$ cat src/rtl/multicycle_controller.sv
// Multi-cycle control FSM: fetch/decode/exec/mem/writeback over one memory port, NZCV flags, retire count.
// Each instruction takes 2-5 states plus memory wait cycles; mem_req is held until mem_ready or the timeout fault.
module multicycle_controller #(
  parameter int INSTR_W = 16,
  parameter int CNT_W   = 16,
  parameter int MEM_TO  = 15
) (
  input  logic               clk,
  input  logic               reset,
  input  logic [INSTR_W-1:0] instr,
  input  logic [3:0]         alu_flags,
  input  logic               mem_ready,
  output logic               mem_req,
  output logic               mem_we,
  output logic               ir_write,
  output logic               pc_write,
  output logic               pc_src,
  output logic               reg_write,
  output logic               imm_src,
  output logic               mem_to_reg,
  output logic [3:0]         alu_control,
  output logic [3:0]         flags,
  output logic [CNT_W-1:0]   retired,
  output logic               fault
);

  localparam int TW = (MEM_TO < 2) ? 1 : $clog2(MEM_TO + 1);
  localparam logic [TW-1:0] TO_V = TW'(MEM_TO);

  typedef enum logic [3:0] {
    S_FETCH, S_DECODE, S_EXEC, S_ALUWB, S_ADDR,
    S_MEMRD, S_MEMWB, S_MEMWR, S_BRANCH, S_FAULT
  } state_t;

  state_t            state_q, state_d;
  logic [3:0]        flags_q, smp_q;
  logic [CNT_W-1:0]  retired_q;
  logic              fault_q;
  logic [TW-1:0]     timer_q;

  logic [3:0] cond, funct;
  logic [1:0] op;
  logic       sbit;
  assign cond  = instr[INSTR_W-1 -: 4];
  assign op    = instr[INSTR_W-5 -: 2];
  assign funct = instr[INSTR_W-7 -: 4];
  assign sbit  = instr[INSTR_W-11];

  generate
    if (INSTR_W > 11) begin : g_low_bits
      logic unused_low;
      assign unused_low = ^instr[INSTR_W-12:0];
    end
  endgenerate

  logic n_f, z_f, c_f, v_f, cond_pass;
  assign {n_f, z_f, c_f, v_f} = flags_q;

  always_comb begin
    cond_pass = 1'b0;
    case (cond)
      4'h0: cond_pass = z_f;
      4'h1: cond_pass = !z_f;
      4'h2: cond_pass = c_f;
      4'h3: cond_pass = !c_f;
      4'h4: cond_pass = n_f;
      4'h5: cond_pass = !n_f;
      4'h6: cond_pass = v_f;
      4'h7: cond_pass = !v_f;
      4'h8: cond_pass = c_f && !z_f;
      4'h9: cond_pass = !c_f || z_f;
      4'hA: cond_pass = (n_f == v_f);
      4'hB: cond_pass = (n_f != v_f);
      4'hC: cond_pass = !z_f && (n_f == v_f);
      4'hD: cond_pass = z_f || (n_f != v_f);
      4'hE: cond_pass = 1'b1;
      default: cond_pass = 1'b0;
    endcase
  end

  // A transfer on the cycle the timer reaches MEM_TO still wins over the fault.
  logic time_up;
  assign time_up = (MEM_TO != 0) && (timer_q == TO_V);

  logic req, we, irw, pcw, pcs, rw, imm, mtr, retire, set_flags;
  logic [3:0] aluc;

  always_comb begin
    state_d   = state_q;
    req       = 1'b0;
    we        = 1'b0;
    irw       = 1'b0;
    pcw       = 1'b0;
    pcs       = 1'b0;
    rw        = 1'b0;
    imm       = 1'b0;
    mtr       = 1'b0;
    aluc      = 4'h0;
    retire    = 1'b0;
    set_flags = 1'b0;
    case (state_q)
      S_FETCH: begin
        req = 1'b1;
        if (mem_ready) begin
          irw     = 1'b1;
          pcw     = 1'b1;
          state_d = S_DECODE;
        end else if (time_up) begin
          state_d = S_FAULT;
        end
      end
      S_DECODE: begin
        if (!cond_pass) begin
          retire  = 1'b1;
          state_d = S_FETCH;
        end else begin
          case (op)
            2'b10:   state_d = S_ADDR;
            2'b11:   state_d = S_BRANCH;
            default: state_d = S_EXEC;
          endcase
        end
      end
      S_EXEC: begin
        aluc    = funct;
        imm     = op[0];
        state_d = S_ALUWB;
      end
      S_ALUWB: begin
        rw        = (funct != 4'hA);
        set_flags = sbit;
        retire    = 1'b1;
        state_d   = S_FETCH;
      end
      S_ADDR: begin
        imm     = 1'b1;
        state_d = sbit ? S_MEMRD : S_MEMWR;
      end
      S_MEMRD: begin
        req = 1'b1;
        if (mem_ready)    state_d = S_MEMWB;
        else if (time_up) state_d = S_FAULT;
      end
      S_MEMWB: begin
        rw      = 1'b1;
        mtr     = 1'b1;
        retire  = 1'b1;
        state_d = S_FETCH;
      end
      S_MEMWR: begin
        req = 1'b1;
        we  = 1'b1;
        if (mem_ready) begin
          retire  = 1'b1;
          state_d = S_FETCH;
        end else if (time_up) begin
          state_d = S_FAULT;
        end
      end
      S_BRANCH: begin
        pcw     = 1'b1;
        pcs     = 1'b1;
        retire  = 1'b1;
        state_d = S_FETCH;
      end
      S_FAULT: state_d = S_FAULT;
      default: state_d = S_FETCH;
    endcase
  end

  always_ff @(posedge clk or negedge reset) begin
    if (!reset) begin
      state_q   <= S_FETCH;
      flags_q   <= 4'h0;
      smp_q     <= 4'h0;
      retired_q <= '0;
      fault_q   <= 1'b0;
      timer_q   <= '0;
    end else begin
      state_q <= state_d;
      if (state_d != state_q)    timer_q <= '0;
      else if (req && !mem_ready) timer_q <= timer_q + TW'(1);
      if (state_q == S_EXEC)     smp_q <= alu_flags;
      if (set_flags)             flags_q <= smp_q;
      if (retire)                retired_q <= retired_q + CNT_W'(1);
      if (state_d == S_FAULT)    fault_q <= 1'b1;
    end
  end

  // Gating with reset drops the strobes the moment reset asserts, not at the next edge.
  assign mem_req     = reset & req;
  assign mem_we      = reset & we;
  assign ir_write    = reset & irw;
  assign pc_write    = reset & pcw;
  assign pc_src      = reset & pcs;
  assign reg_write   = reset & rw;
  assign imm_src     = reset & imm;
  assign mem_to_reg  = reset & mtr;
  assign alu_control = reset ? aluc : 4'h0;
  assign flags       = flags_q;
  assign retired     = retired_q;
  assign fault       = fault_q;

endmodule
$ cat config.mk
export PLATFORM = asap7
export DESIGN_NAME = multicycle_controller
export DESIGN_NICKNAME = d
export VERILOG_FILES = /design/src/rtl/multicycle_controller.sv
export SDC_FILE = /design/constraint.sdc
export NUM_CORES = 1
export LEC_CHECK = 0
export ABC_AREA = 1
export BUFFER_PORTS_ARGS = -buffer_cell BUFx2_ASAP7_75t_R
export CAP_MARGIN = 20
export CORE_ASPECT_RATIO = 1.2
export CORE_UTILIZATION = 25
export CORNER = WC
export CTS_BUF_LIST = BUFx4_ASAP7_75t_R BUFx8_ASAP7_75t_R
export CTS_CLUSTER_DIAMETER = 10
export DETAILED_ROUTE_END_ITERATION = 7
export GPL_ROUTABILITY_DRIVEN = 0
export GPL_TIMING_DRIVEN = 0
export PLACE_DENSITY = 0.5
export SKIP_CTS_REPAIR_TIMING = 1
export SYNTH_ARGS = -nofsm -noshare
export SYNTH_HDL_FRONTEND = slang
export SYNTH_SLANG_ARGS = --single-unit
$ cat constraint.sdc
# times in ps, capacitances in fF
create_clock -name clk -period 1030 [get_ports clk]
set_input_delay 0 -clock clk [delete_from_list [all_inputs] [get_ports clk]]
set_output_delay 0 -clock clk [all_outputs]
set_load 2 [all_outputs]
# Word level (Yosys, flattened, before mapping)
# Index checks and enable logic that the tools add are counted.
[totals] regBits=33 inputBits=23 out_inout_bits=33 wordCells=87
[classes] addsub=2 n_eq_ne=31 n_mux=25 bitwise=8 reduce_logical=15
[op_table] op="equality test 4 bit (second input constant)" n=11
[op_table] op="2-to-1 mux 4 bit" n=9
[op_table] op="equality test 4 x 3 -> 1 bit (second input constant)" n=8
[op_table] op="case mux 4 bit (7 select lines)" n=1
[op_table] op="adder 16 x 1 -> 16 bit (second input constant)" n=1
[op_table] op="equality test 4 x 2 -> 1 bit (second input constant)" n=4
[op_table] op="case mux 1 bit (15 select lines)" n=1
[op_table] op="bitwise AND 1 bit" n=8
[op_table] op="equality test 4 x 1 -> 1 bit (second input constant)" n=2
[op_table] op="zero test 4 bit" n=2
[op_table] op="2-to-1 mux 1 bit" n=8
[op_table] op="case mux 4 bit (2 select lines)" n=1
[op_table] op="case mux 1 bit (2 select lines)" n=3
[op_table] op="OR reduction 3 bit" n=2
[op_table] op="zero test 1 bit" n=5
[op_table] op="adder 4 x 1 -> 4 bit (second input constant)" n=1
[op_table] op="equality test 2 bit (second input constant)" n=2
[op_table] op="!= test 4 bit" n=1
[op_table] op="!= test 4 bit (second input constant)" n=1
[op_table] op="logical AND 1 bit" n=3
[op_table] op="case mux 1 bit (3 select lines)" n=1
[op_table] op="logical OR 1 bit" n=2
[op_table] op="2-to-1 mux 2 bit" n=1
[op_table] op="nonzero test 2 bit" n=1
[op_table] op="other kinds (2)" n=2

# Logic depth before layout (Yosys ltp)
# Gate-level depths: netlist (run 1).
[depth] word_depth=7 ltp_mapped=13 depth_no_buf=12

# Worst setup path after synthesis (run 1)
# Ideal clock, no wire load.
[synth_timing] path_type="flip-flop to flip-flop" start="reg flags_q[3], in the netlist flags[3]" end="reg retired_q[6], in the netlist retired[6]" arrival_time_ps=425.6 slack_ps=570.0 stages_incl_launch_ff=12 path_cell_list="DFFASRHQNx1 -> BUFx12f -> XOR2x1 -> OAI21x1 -> NAND2x2 -> NAND2x2 -> NOR2x2 -> NAND3x2 -> NAND2x2 -> INVx2 -> NOR2x1 -> XOR2x2"
[synth_via] elab_chain_len=5
[synth_rtl] item="start, declared" line_no="36" text="logic [3:0] flags_q, smp_q;"
[synth_rtl] item="start signal, assigned" line_no="184" text="if (set_flags) flags_q <= smp_q;"
[synth_rtl] item="!= test 1 bit or equality test 1 bit (tied branches)"
[synth_rtl] item="logical OR 1 bit or logical AND 1 bit (tied branches)" line_no="75, 74"
[synth_rtl] item="case mux 1 bit (15 select lines) *" line_no="61" text="case (cond)"
[synth_rtl] item="2-to-1 mux 1 bit *" line_no="113" text="if (!cond_pass) begin"
[synth_rtl] item="case mux 1 bit (3 select lines) *" line_no="101" text="case (state_q)"
[synth_rtl] item="end signal, assigned" line_no="185" text="if (retire) retired_q <= retired_q + CNT_W'(1);"
[synth_rtl] item="end, declared" line_no="37" text="logic [CNT_W-1:0] retired_q;"
# Every way passes the cells marked *; elsewhere a longest branch is shown, timed or not.
# A chain may end at the register's enable or synchronous reset.

# Final worst setup path (run 1)
# Ends and elaborated chain as after synthesis.

==> metrics, run 1 <==
final period utilization=47.3%; number of nets in the layout=423; ys flop type=DFFASRHQNx1_ASAP7_75t_R; Worst EP arrival=539 ps; final hold violation count=0; Max IR drop VDD=1.34 mV; CTS Root Buffer Type=BUFx4_ASAP7_75t_R; Final Setup Violations=0; DRC errors left=0; buffer depth of the longest clock path=2; clock buffer count from CTS=5; Syn Area/Cell=0.129 um2; die span in y=15.4 um; Total Neg Setup Slack=0 ps; count of boundary I/O pins=56; share of final-layout standard cells stronger than drive strength 1=34.2%; placeable core region=147 um2; final-layout fill cell count=749; width of the die=13.2 um; final routed wire length divided by cell count=1.55 um; routed length on M4=69 um; iteration-0 DRC count of the detailed router=37; worst skew pair latency=81 ps; Yosys top cell area share=33.5%; cell leakage power=0.508 uW; count of inserted antenna diode cells=0; biggest fanout along the worst timing path=7; M3 layer wire length in the routed design=366 um; most instantiated library cell after synthesis=INVx1_ASAP7_75t_R; fin util=32.4%; Die Area=203 um2; vias=2717; Worst EP required=1082 ps; unrepaired setup endpoints after global routing=false; final period demand of the worst path=487 ps; post-synth design cell area=37.4 um2; final instance area=47.7 um2; Worst setup EP type=register; worst slew margin relative to its limit=66.9%; placement row count=49; global-route M4 utilization=2.22%; vias in the first global route=2550; footprint of the multi-input gates=20.9 um2; first-pass GRT wire length=1240 um; effective utilization at floorplan=25.4%; Synth cell types=37; overall power after layout=198 uW; detailed-placement wirelength estimate=618 um; Post-Synthesis Cells=289; Cell Area, Placed=45.3 um2; class of the most critical setup path=reg2reg; max-slew violations=0; layer with the highest usage=M2; Simple-Gate Fraction of Synth Area=31.9%; synthesis warning total=1; global routing usage on M3=8.98%; area grow syn2layout=27.5%; # port buffers=50; global-route congestion overflow total=0; Fin Hold WS=6.89 ps; main combinational cell family by area after synthesis=simple AND/OR/NAND/NOR gates; flip-flop and latch area=12.5 um2; synth top area cells=DFFASRHQNx1_ASAP7_75t_R (33%), NOR2x1_ASAP7_75t_R (8.4%), OAI21x1_ASAP7_75t_R (6.9%); clock net sink count=33; post-synthesis compound-gate area fraction=18.4%; total power per unit cell area=4150 nW/um2; wl on M2=312 um; Clock Skew=5.28 ps; M2 Resource Use GR=10.3%; post-synthesis share of cell area spent on full adders, half adders and majority gates=0%; detailed-routing iteration count for the pre-antenna-repair pass=2; Max Fclk=2.05 GHz; post-synthesis share of cell area spent on xor and xnor gates=5.70%; synthesized flop and latch total=33; share of flip-flops with an asynchronous set or reset after synthesis=100%; FF-to-FF Start=flags[3]; sequential share of the synthesized area=33.5%; transition time of the tightest slew-check pin=106 ps; top cell types by occurrence after synthesis=INVx1_ASAP7_75t_R (43), NOR2x1_ASAP7_75t_R (36), DFFASRHQNx1_ASAP7_75t_R (33); total routed wirelength=775 um; CTS tree=done; library cell with the largest summed area after synthesis=DFFASRHQNx1_ASAP7_75t_R; launch instance of the worst min-delay path=instr[11]; maximum number of pins on one net before global-route repair=35; H-tree depth reported by CTS=2; vias per cell=5.44; startpoint kind of the worst setup timing path=register; run status=complete, no violations; Hold/Removal Path Class=in2reg; startpoint of the most critical setup path=flags[3]; clock-pin slew on the worst setup and hold paths=35 ps; total of max-cap violations=0; final antenna-violating net count=0; all-layer global routing usage=4.70%
==> sequential cells by signal, indices dropped and copies added (netlist names) <==
register / count
flags: 4
timer_q: 4
smp_q: 4
fault: 1
retired: 16
state_q: 4
==> path summary, 6_finish.rpt <==
| check | to | slack (ps) | depth (start not counted) |
|---|---|---|---|
| min | state_q[1] | 7 | 5 |
| max | retired[6] | 543 | 11 |
| min reg2reg | retired[5] | 88 | 1 |
| max reg2reg | retired[6] | 543 | 11 |
| max in group asynchronous | timer_q[2] | 980 | 5 |
| min in group asynchronous | retired[5] | 14 | 5 |
==> layer usage <==
| layer | vias to the layer above | part of all wire, % |
|---|---|---|
| M3 | 111 | 47 |
| M1 | 1096 | - |
| M4 | 29 | 8.9 |
| M7 | - | 0 |
| M6 | 0 | 0 |
| M2 | 1481 | 40 |
| M5 | 0 | 3.5 |
==> report_power, final <==
part / switching (uW) / internal (uW) / leakage [uW] / total, uW
clock network: 11.0 / 7.65 / 0.0111 / 18.7
registers: 9.85 / 40.8 / 0.0717 / 50.8
logic: 71.7 / 56.5 / 0.426 / 129
==> critical path, cell delays in order, from the launching register on <==
cell and delay [ps]:
DFFASRHQNx1_ASAP7_75t_R 108, BUFx12f_ASAP7_75t_R 41, XOR2x1_ASAP7_75t_R 48, OAI21x1_ASAP7_75t_R 24, NAND2x2_ASAP7_75t_R 21, NAND2x2_ASAP7_75t_R 23, NOR2x2_ASAP7_75t_R 23, NAND3x2_ASAP7_75t_R 29
NAND2x2_ASAP7_75t_R 25, INVx2_ASAP7_75t_R 27, NOR2x1_ASAP7_75t_R 29, XOR2x2_ASAP7_75t_R 56
==> cells by family (layout without fill, tap and decap cells) <==
| family | count (synthesis) | in the layout |
|---|---|---|
| AO/OA/AOI/OAI | 61 | 61 |
| XOR/XNOR | 13 | 13 |
| buffers and inverters | 61 | 141 |
| flip-flops | 33 | 33 |
| other | 1 | 33 |
| AND/OR/NAND/NOR | 120 | 120 |
==> final cells by class <==
class	instances	share of cell area [%]
plain buffers	8	2.75
clock buffers	5	1.07
clock inverters	3	0.428
inverters	53	5.41
multi-input cells	194	43.9
flip-flops and latches	33	26.2
well taps	98	6.00
tie cells	33	3.03
repair buffers	72	11.2
==> per-stage QoR <==
step / cells / setup WS (ps)
global route: 499 / 522
global placement: 469 / 547
detailed placement: 469 / 545
finish: 499 / 543
CTS: 477 / 540
floorplan: 321 / 570
==> layout by cell type (no fill, tap or decap), types with 3 or more instances in the layout <==
| master | synthesis | final |
|---|---|---|
| OR3x1_ASAP7_75t_R | 7 | 7 |
| TIEHIx1_ASAP7_75t_R | 1 | 33 |
| INVx2_ASAP7_75t_R | 4 | 6 |
| AND3x1_ASAP7_75t_R | 13 | 13 |
| BUFx4_ASAP7_75t_R | 0 | 5 |
| AND2x2_ASAP7_75t_R | 9 | 9 |
| OAI21x1_ASAP7_75t_R | 22 | 22 |
| AOI21x1_ASAP7_75t_R | 14 | 14 |
| NAND2x2_ASAP7_75t_R | 6 | 6 |
| INVx4_ASAP7_75t_R | 2 | 3 |
| BUFx6f_ASAP7_75t_R | 2 | 3 |
| XOR2x1_ASAP7_75t_R | 3 | 3 |
| INVx3_ASAP7_75t_R | 4 | 4 |
| NOR3x1_ASAP7_75t_R | 6 | 6 |
| BUFx2_ASAP7_75t_R | 2 | 73 |
| DFFASRHQNx1_ASAP7_75t_R | 33 | 33 |
| AO21x1_ASAP7_75t_R | 14 | 14 |
| AOI22x1_ASAP7_75t_R | 3 | 3 |
| XOR2x2_ASAP7_75t_R | 8 | 8 |
| NOR2x1_ASAP7_75t_R | 36 | 36 |
| BUFx12f_ASAP7_75t_R | 3 | 3 |
| INVx1_ASAP7_75t_R | 43 | 43 |
| OA21x2_ASAP7_75t_R | 4 | 4 |
| NAND2x1_ASAP7_75t_R | 29 | 29 |
No activity file was read; power rests on OpenSTA's default activity.
==> run 2, diff against run 1 <==
==> constraint.sdc (replaced) <==
# times in ps, capacitances in fF
create_clock -name clk -period 468 [get_ports clk]
set_input_delay 0 -clock clk [delete_from_list [all_inputs] [get_ports clk]]
set_output_delay 0 -clock clk [all_outputs]
set_load 2 [all_outputs]
==> run 2 against run 1 <==
  * The flow now finishes with violations (negative setup slack)
  * Sequential share of layout area is 0.81 points lower
  * Non-clock buffer count is 17 higher
  * Power is 130% higher
  * Worst setup slack worse by 550 ps
  * Critical path depth is 2 lower
  * Clock-buffer cell count stayed put
  * Clock power is 120% higher
  * Register-to-register slack worse by 550 ps
  * Flip-flop and latch count stayed put
  * Hold slack worse by 0.99 ps
  * First-iteration DRC count is 5.4% higher
  * Largest cell class unchanged
  * Largest power group unchanged
  * Highest routed layer unchanged
==> metrics, run 2 (same netlist as run 1, synthesis figures left out) <==
commonest cells after routing, fill and taps aside=BUFx2_ASAP7_75t_R (87), INVx1_ASAP7_75t_R (43), NOR2x1_ASAP7_75t_R (34), DFFASRHQNx1_ASAP7_75t_R (33), TIEHIx1_ASAP7_75t_R (33) (was BUFx2_ASAP7_75t_R (73), INVx1_ASAP7_75t_R (43), NOR2x1_ASAP7_75t_R (36), DFFASRHQNx1_ASAP7_75t_R (33), TIEHIx1_ASAP7_75t_R (33)); Worst Setup Slack, final=-6.44 ps (was 543 ps); total of max-cap violations=0 (unchanged); clock buffer count from CTS=5 (unchanged); # port buffers=50 (unchanged); final instance area=49.2 um2 (was 47.7 um2); first-pass GRT wire length=1240 um (unchanged); register-to-register setup slack=-6 ps (was 543 ps); Hold/Removal Path Class=in2reg (unchanged); vias=2782 (was 2717); all-layer global routing usage=4.70% (unchanged); final routed wire length divided by cell count=1.53 um (was 1.55 um); die span in y=15.4 um (unchanged); max FFs per register=16 (unchanged); Total Neg Setup Slack=-12.5 ps (was 0 ps); CTS tree=done (unchanged); final antenna-violating net count=0 (unchanged); unrepaired setup endpoints after global routing=true (was false); crit path max-delay cell type=DFFASRHQNx1_ASAP7_75t_R (unchanged); total power per unit cell area=9270 nW/um2 (was 4150 nW/um2); cell leakage power=0.536 uW (was 0.508 uW); Worst EP required=518 ps (was 1082 ps); count of inserted antenna diode cells=0 (unchanged); Worst setup EP type=register (unchanged); transition time of the tightest slew-check pin=106 ps (about the same); worst path bufs/invs=2 (unchanged); maximum number of pins on one net before global-route repair=35 (unchanged); detailed-routing iteration count for the pre-antenna-repair pass=2 (unchanged); flip-flop and latch area=12.5 um2 (unchanged); most common cell after layout, fill and taps aside=BUFx2_ASAP7_75t_R (unchanged); CTS Root Buffer Type=BUFx4_ASAP7_75t_R (unchanged); biggest fanout along the worst timing path=8 (was 7); vias per cell=5.39 (was 5.44); worst skew pair latency=81 ps (about the same); area grow syn2layout=31.6% (was 27.5%); total routed wirelength=788 um (was 775 um); vias in the first global route=2550 (unchanged); width of the die=13.2 um (unchanged); clock-pin slew on the worst setup and hold paths=34 ps (was 35 ps); startpoint kind of the worst setup timing path=register (unchanged); DRC errors left=0 (unchanged); Worst EP arrival=524 ps (was 539 ps); footprint of the multi-input gates=21.2 um2 (was 20.9 um2); clock net sink count=33 (unchanged); count of boundary I/O pins=56 (unchanged); Max Fclk=2.11 GHz (was 2.05 GHz); failing checks=negative setup slack; final period utilization=101% (was 47.3%); effective utilization at floorplan=25.4% (unchanged); final period demand of the worst path=474 ps (was 487 ps); fin util=33.4% (was 32.4%); cell depth of the worst flop-to-flop path=9 (was 11); number of nets in the layout=440 (was 423); FF-to-FF Start=state_q[3] (was flags[3]); Worst path max stage delay=116 ps (was 108 ps); global-route congestion overflow total=0 (unchanged); final hold violation count=0 (unchanged); Clock Skew=5.37 ps (was 5.28 ps); share of final-layout standard cells stronger than drive strength 1=37.8% (was 34.2%); H-tree depth reported by CTS=2 (unchanged); placement row count=49 (unchanged); detailed-placement wirelength estimate=618 um (unchanged); run status=complete, but fails checks (was complete, no violations); placeable core region=147 um2 (unchanged); final-layout fill cell count=762 (was 749); worst slew margin relative to its limit=67.0% (was 66.9%); ordered list of cells on the worst path=INVx1, AND4x1, BUFx3, NOR2x1, AND3x2, NAND2x2, XOR2x1, OAI21x1, NOR3x1 (was BUFx12f, XOR2x1, OAI21x1, NAND2x2, NAND2x2, NOR2x2, NAND3x2, NAND2x2, INVx2, NOR2x1, XOR2x2); Cell Area, Placed=45.3 um2 (unchanged); Final Setup Violations=5 (was 0); class of the most critical setup path=reg2reg (unchanged); iteration-0 DRC count of the detailed router=39 (was 37); Levels on crit path=9 (was 11); CP Capture Point=timer_q[3] (was retired[6]); Crit Reg-Reg Endpoint=timer_q[3] (was retired[6]); max-slew violations=0 (unchanged); startpoint of the most critical setup path=state_q[3] (was flags[3]); Max IR drop VDD=2.94 mV (was 1.34 mV); buffer depth of the longest clock path=2 (unchanged); kind of cell adding the most delay to the critical path=simple AND/OR/NAND/NOR gates (unchanged); Die Area=203 um2 (unchanged)
-- run 2: how the worst min path moves through the flow --
stage,start,to,slack [ps],cells after the start
3_3_place_gp,instr[11],state_q[1],23,2
6_report,instr[11],state_q[1],6,5
4_1_cts,instr[11],state_q[1],-68,2
3_5_place_dp,instr[11],state_q[1],24,2
5_1_grt,instr[11],state_q[1],7,5
2_1_floorplan,reset,fault,-28,0
-- run 2: routing by layer --
metal / track usage (%) / wire length (um)
M2: 10.3 / 311
M3: 8.98 / 377
M4: 2.22 / 73
M5: 1.62 / 27
M6: 0 / 0
M7: 0 / 0
-- run 2: layout make-up --
cell class,instances,share of cell area (%)
multi-input combinational,194,43.0
sequential,33,25.4
tap,98,5.81
clock inverter,3,0.415
clock buffer,5,1.04
timing repair buffer,89,13.4
buffer,8,2.64
inverter,53,5.28
tie,33,2.94
-- run 2: worst min-delay path, cell delays in order --
cell                 delay [ps]
BUFx2_ASAP7_75t_R            20
BUFx2_ASAP7_75t_R            25
BUFx2_ASAP7_75t_R            28
OAI21x1_ASAP7_75t_R          12
BUFx2_ASAP7_75t_R            27
-- run 2: power breakdown --
group	total, uW	internal [uW]	switching [uW]
Clock	41.3	16.8	24.5
Combinational	305	139	166
Sequential	109	89.9	19.2
Total	456	245	210
-- run 2: per-stage QoR --
stage	hold WS (ps)	power, uW	instances	setup WS, ps
6_report	5.90	456	516	-6.44
5_1_grt	7.05	477	516	-19.4
4_1_cts	-67.9	432	477	-22.0
3_5_place_dp	23.6	390	469	-16.5
3_3_place_gp	23.1	389	469	-14.9
2_1_floorplan	-28.2	343	321	8.01
==> run 3, diff against run 2 <==
--- a/config.mk
+++ b/config.mk
@@ -9,14 +9,14 @@
 export BUFFER_PORTS_ARGS = -buffer_cell BUFx2_ASAP7_75t_R
 export CAP_MARGIN = 20
 export CORE_ASPECT_RATIO = 1.2
-export CORE_UTILIZATION = 25
+export CORE_UTILIZATION = 41
 export CORNER = WC
 export CTS_BUF_LIST = BUFx4_ASAP7_75t_R BUFx8_ASAP7_75t_R
 export CTS_CLUSTER_DIAMETER = 10
 export DETAILED_ROUTE_END_ITERATION = 7
 export GPL_ROUTABILITY_DRIVEN = 0
 export GPL_TIMING_DRIVEN = 0
-export PLACE_DENSITY = 0.5
+export PLACE_DENSITY = 0.69
 export SKIP_CTS_REPAIR_TIMING = 1
 export SYNTH_ARGS = -nofsm -noshare
 export SYNTH_HDL_FRONTEND = slang
==> run 3 against run 2 <==
  * Power decreased by 0.20%
  * Non-clock buffer count decreased by 2
  * Sequential share of layout area increased by 0.49 points
  * The flow still finishes with violations (negative setup slack)
  * Final cell count decreased by 5.0%
  * Critical path depth increased by 3
  * Wire length decreased by 13%
  * Maximum frequency increased by 0.95%
  * Combinational power increased by 2%
  * Critical path type unchanged
  * Highest routed layer unchanged
  * Clock-buffer cell count unchanged
  * Clock power decreased by 14%
  * Clock skew decreased by 0.37 ps
==> metrics, run 3 (same netlist as run 1, synthesis figures left out) <==
layer with the highest usage=M3 (was M2); die span in y=12.5 um (was 15.4 um); Max Fclk=2.13 GHz (was 2.11 GHz); clock net sink count=33 (unchanged); placeable core region=88.6 um2 (was 147 um2); Total Neg Setup Slack=-6.10 ps (was -12.5 ps); vias per cell=5.59 (was 5.39); count of boundary I/O pins=56 (unchanged); failing checks=negative setup slack (unchanged); max-slew violations=0 (unchanged); final-layout fill cell count=510 (was 762); final routed wire length divided by cell count=1.40 um (was 1.53 um); Clock Skew=5.00 ps (was 5.37 ps); number of nets in the layout=438 (was 440); global-route congestion overflow total=0 (unchanged); share of final-layout standard cells stronger than drive strength 1=37.0% (was 37.8%); worst slew margin relative to its limit=43.6% (was 67.0%); commonest cells after routing, fill and taps aside=BUFx2_ASAP7_75t_R (82), INVx1_ASAP7_75t_R (42), NOR2x1_ASAP7_75t_R (36), DFFASRHQNx1_ASAP7_75t_R (33), TIEHIx1_ASAP7_75t_R (33) (was BUFx2_ASAP7_75t_R (87), INVx1_ASAP7_75t_R (43), NOR2x1_ASAP7_75t_R (34), DFFASRHQNx1_ASAP7_75t_R (33), TIEHIx1_ASAP7_75t_R (33)); Die Area=133 um2 (was 203 um2); M2 Resource Use GR=12.9% (was 10.3%); Final Setup Violations=4 (was 5); area grow syn2layout=29.1% (was 31.6%); most common cell after layout, fill and taps aside=BUFx2_ASAP7_75t_R (unchanged); clock buffer count from CTS=5 (unchanged); CTS Root Buffer Type=BUFx4_ASAP7_75t_R (unchanged); Worst Setup Slack, final=-1.98 ps (was -6.44 ps); all-layer global routing usage=6.42% (was 4.70%); vias in the first global route=2557 (was 2550); cell count after placement=447 (was 469); biggest fanout along the worst timing path=7 (was 8); run status=complete, but fails checks (unchanged); total routed wirelength=688 um (was 788 um); placement row count=38 (was 49); width of the die=10.7 um (was 13.2 um); buffer depth of the longest clock path=2 (unchanged); total power per unit cell area=9430 nW/um2 (was 9270 nW/um2); H-tree depth reported by CTS=2 (unchanged); Hold/Removal Path Class=in2reg (unchanged); global-route M4 utilization=2.44% (was 2.22%); Worst EP arrival=517 ps (was 524 ps); detailed-placement wirelength estimate=547 um (was 618 um); detailed-routing iteration count for the pre-antenna-repair pass=2 (unchanged); Max IR drop VDD=2.73 mV (was 2.94 mV); unrepaired setup endpoints after global routing=true (unchanged); CTS tree=done (unchanged); cell leakage power=0.537 uW (was 0.536 uW); count of inserted antenna diode cells=0 (unchanged); final period demand of the worst path=470 ps (was 474 ps); first-pass GRT wire length=1110 um (was 1240 um); class of the most critical setup path=reg2reg (unchanged); count of non-filler cells in the finished layout=490 (was 516); Worst setup EP type=register (unchanged); # port buffers=50 (unchanged); total of max-cap violations=0 (unchanged); global routing usage on M3=13.8% (was 8.98%); effective utilization at floorplan=42.2% (was 25.4%); startpoint kind of the worst setup timing path=register (unchanged); final antenna-violating net count=0 (unchanged); maximum number of pins on one net before global-route repair=35 (unchanged); Worst EP required=515 ps (was 518 ps); final period utilization=100% (was 101%); worst skew pair latency=77 ps (was 81 ps); DRC errors left=0 (unchanged); max FFs per register=16 (unchanged); clock-pin slew on the worst setup and hold paths=30 ps (was 34 ps); final hold violation count=0 (unchanged); vias=2740 (was 2782); transition time of the tightest slew-check pin=181 ps (was 106 ps); iteration-0 DRC count of the detailed router=76 (was 39)
-- run 3: layout make-up --
cell class | count | area [um2] | share of cell area (%)
timing repair buffer | 87 | 6.58 | 13.6
clock inverter | 1 | 0.0583 | 0.121
tie | 33 | 1.44 | 2.99
sequential | 33 | 12.5 | 25.9
buffer | 8 | 1.30 | 2.69
inverter | 53 | 2.64 | 5.47
tap | 76 | 2.22 | 4.59
clock buffer | 5 | 0.510 | 1.06
multi-input combinational | 194 | 21.0 | 43.5
-- run 3: critical path, cell delays in order (launching register included) --
cell and delay [ps]:
DFFASRHQNx1_ASAP7_75t_R 95, BUFx12_ASAP7_75t_R 51, XNOR2x2_ASAP7_75t_R 46, OAI21x1_ASAP7_75t_R 20
NAND2x2_ASAP7_75t_R 28, NAND2x2_ASAP7_75t_R 17, NOR2x2_ASAP7_75t_R 23, NAND3x2_ASAP7_75t_R 22
NAND2x2_ASAP7_75t_R 36, BUFx12f_ASAP7_75t_R 37, BUFx12f_ASAP7_75t_R 26, AOI21x1_ASAP7_75t_R 15
AOI21x1_ASAP7_75t_R 19
-- run 3: final timing paths --
kind	from	to	slack [ps]	cells past startpoint
max	flags[3]	retired[8]	-2	12
min	alu_flags[0]	smp_q[0]	4	4
max reg2reg	flags[3]	retired[8]	-2	12
min reg2reg	retired[5]	retired[5]	86	1
max in group asynchronous	reset	retired[11]	372	5
min in group asynchronous	reset	retired[3]	15	5
-- run 3: through the flow --
step | hold WS, ps | util, % | total power, uW | instance area (um2) | worst slack, ps
global route | 2.04 | 54.4 | 474 | 48.2 | -13.0
global placement | 23.7 | 50.3 | 386 | 44.6 | -10.2
floorplan | -28.2 | - | 343 | 38.8 | 8.01
finish | 4.24 | 54.4 | 455 | 48.2 | -1.98
CTS | -63.2 | 51.0 | 424 | 45.2 | -14.3
detailed placement | 24.3 | 50.3 | 388 | 44.6 | -11.3
-- run 3: report_power, final --
part | total, uW | internal (uW) | switching [uW]
Clock | 35.6 | 15.5 | 20.1
Sequential | 109 | 90.0 | 19.2
Combinational | 310 | 143 | 166
Total | 455 | 249 | 205
-- run 3: layer usage --
layer	part of all wire, %	wire [um]	vias to the layer above
M7	0	0	-
M6	0	0	0
M5	3.1	21	0
M4	8.1	56	31
M3	52	358	127
M2	36	251	1458
M1	-	-	1124
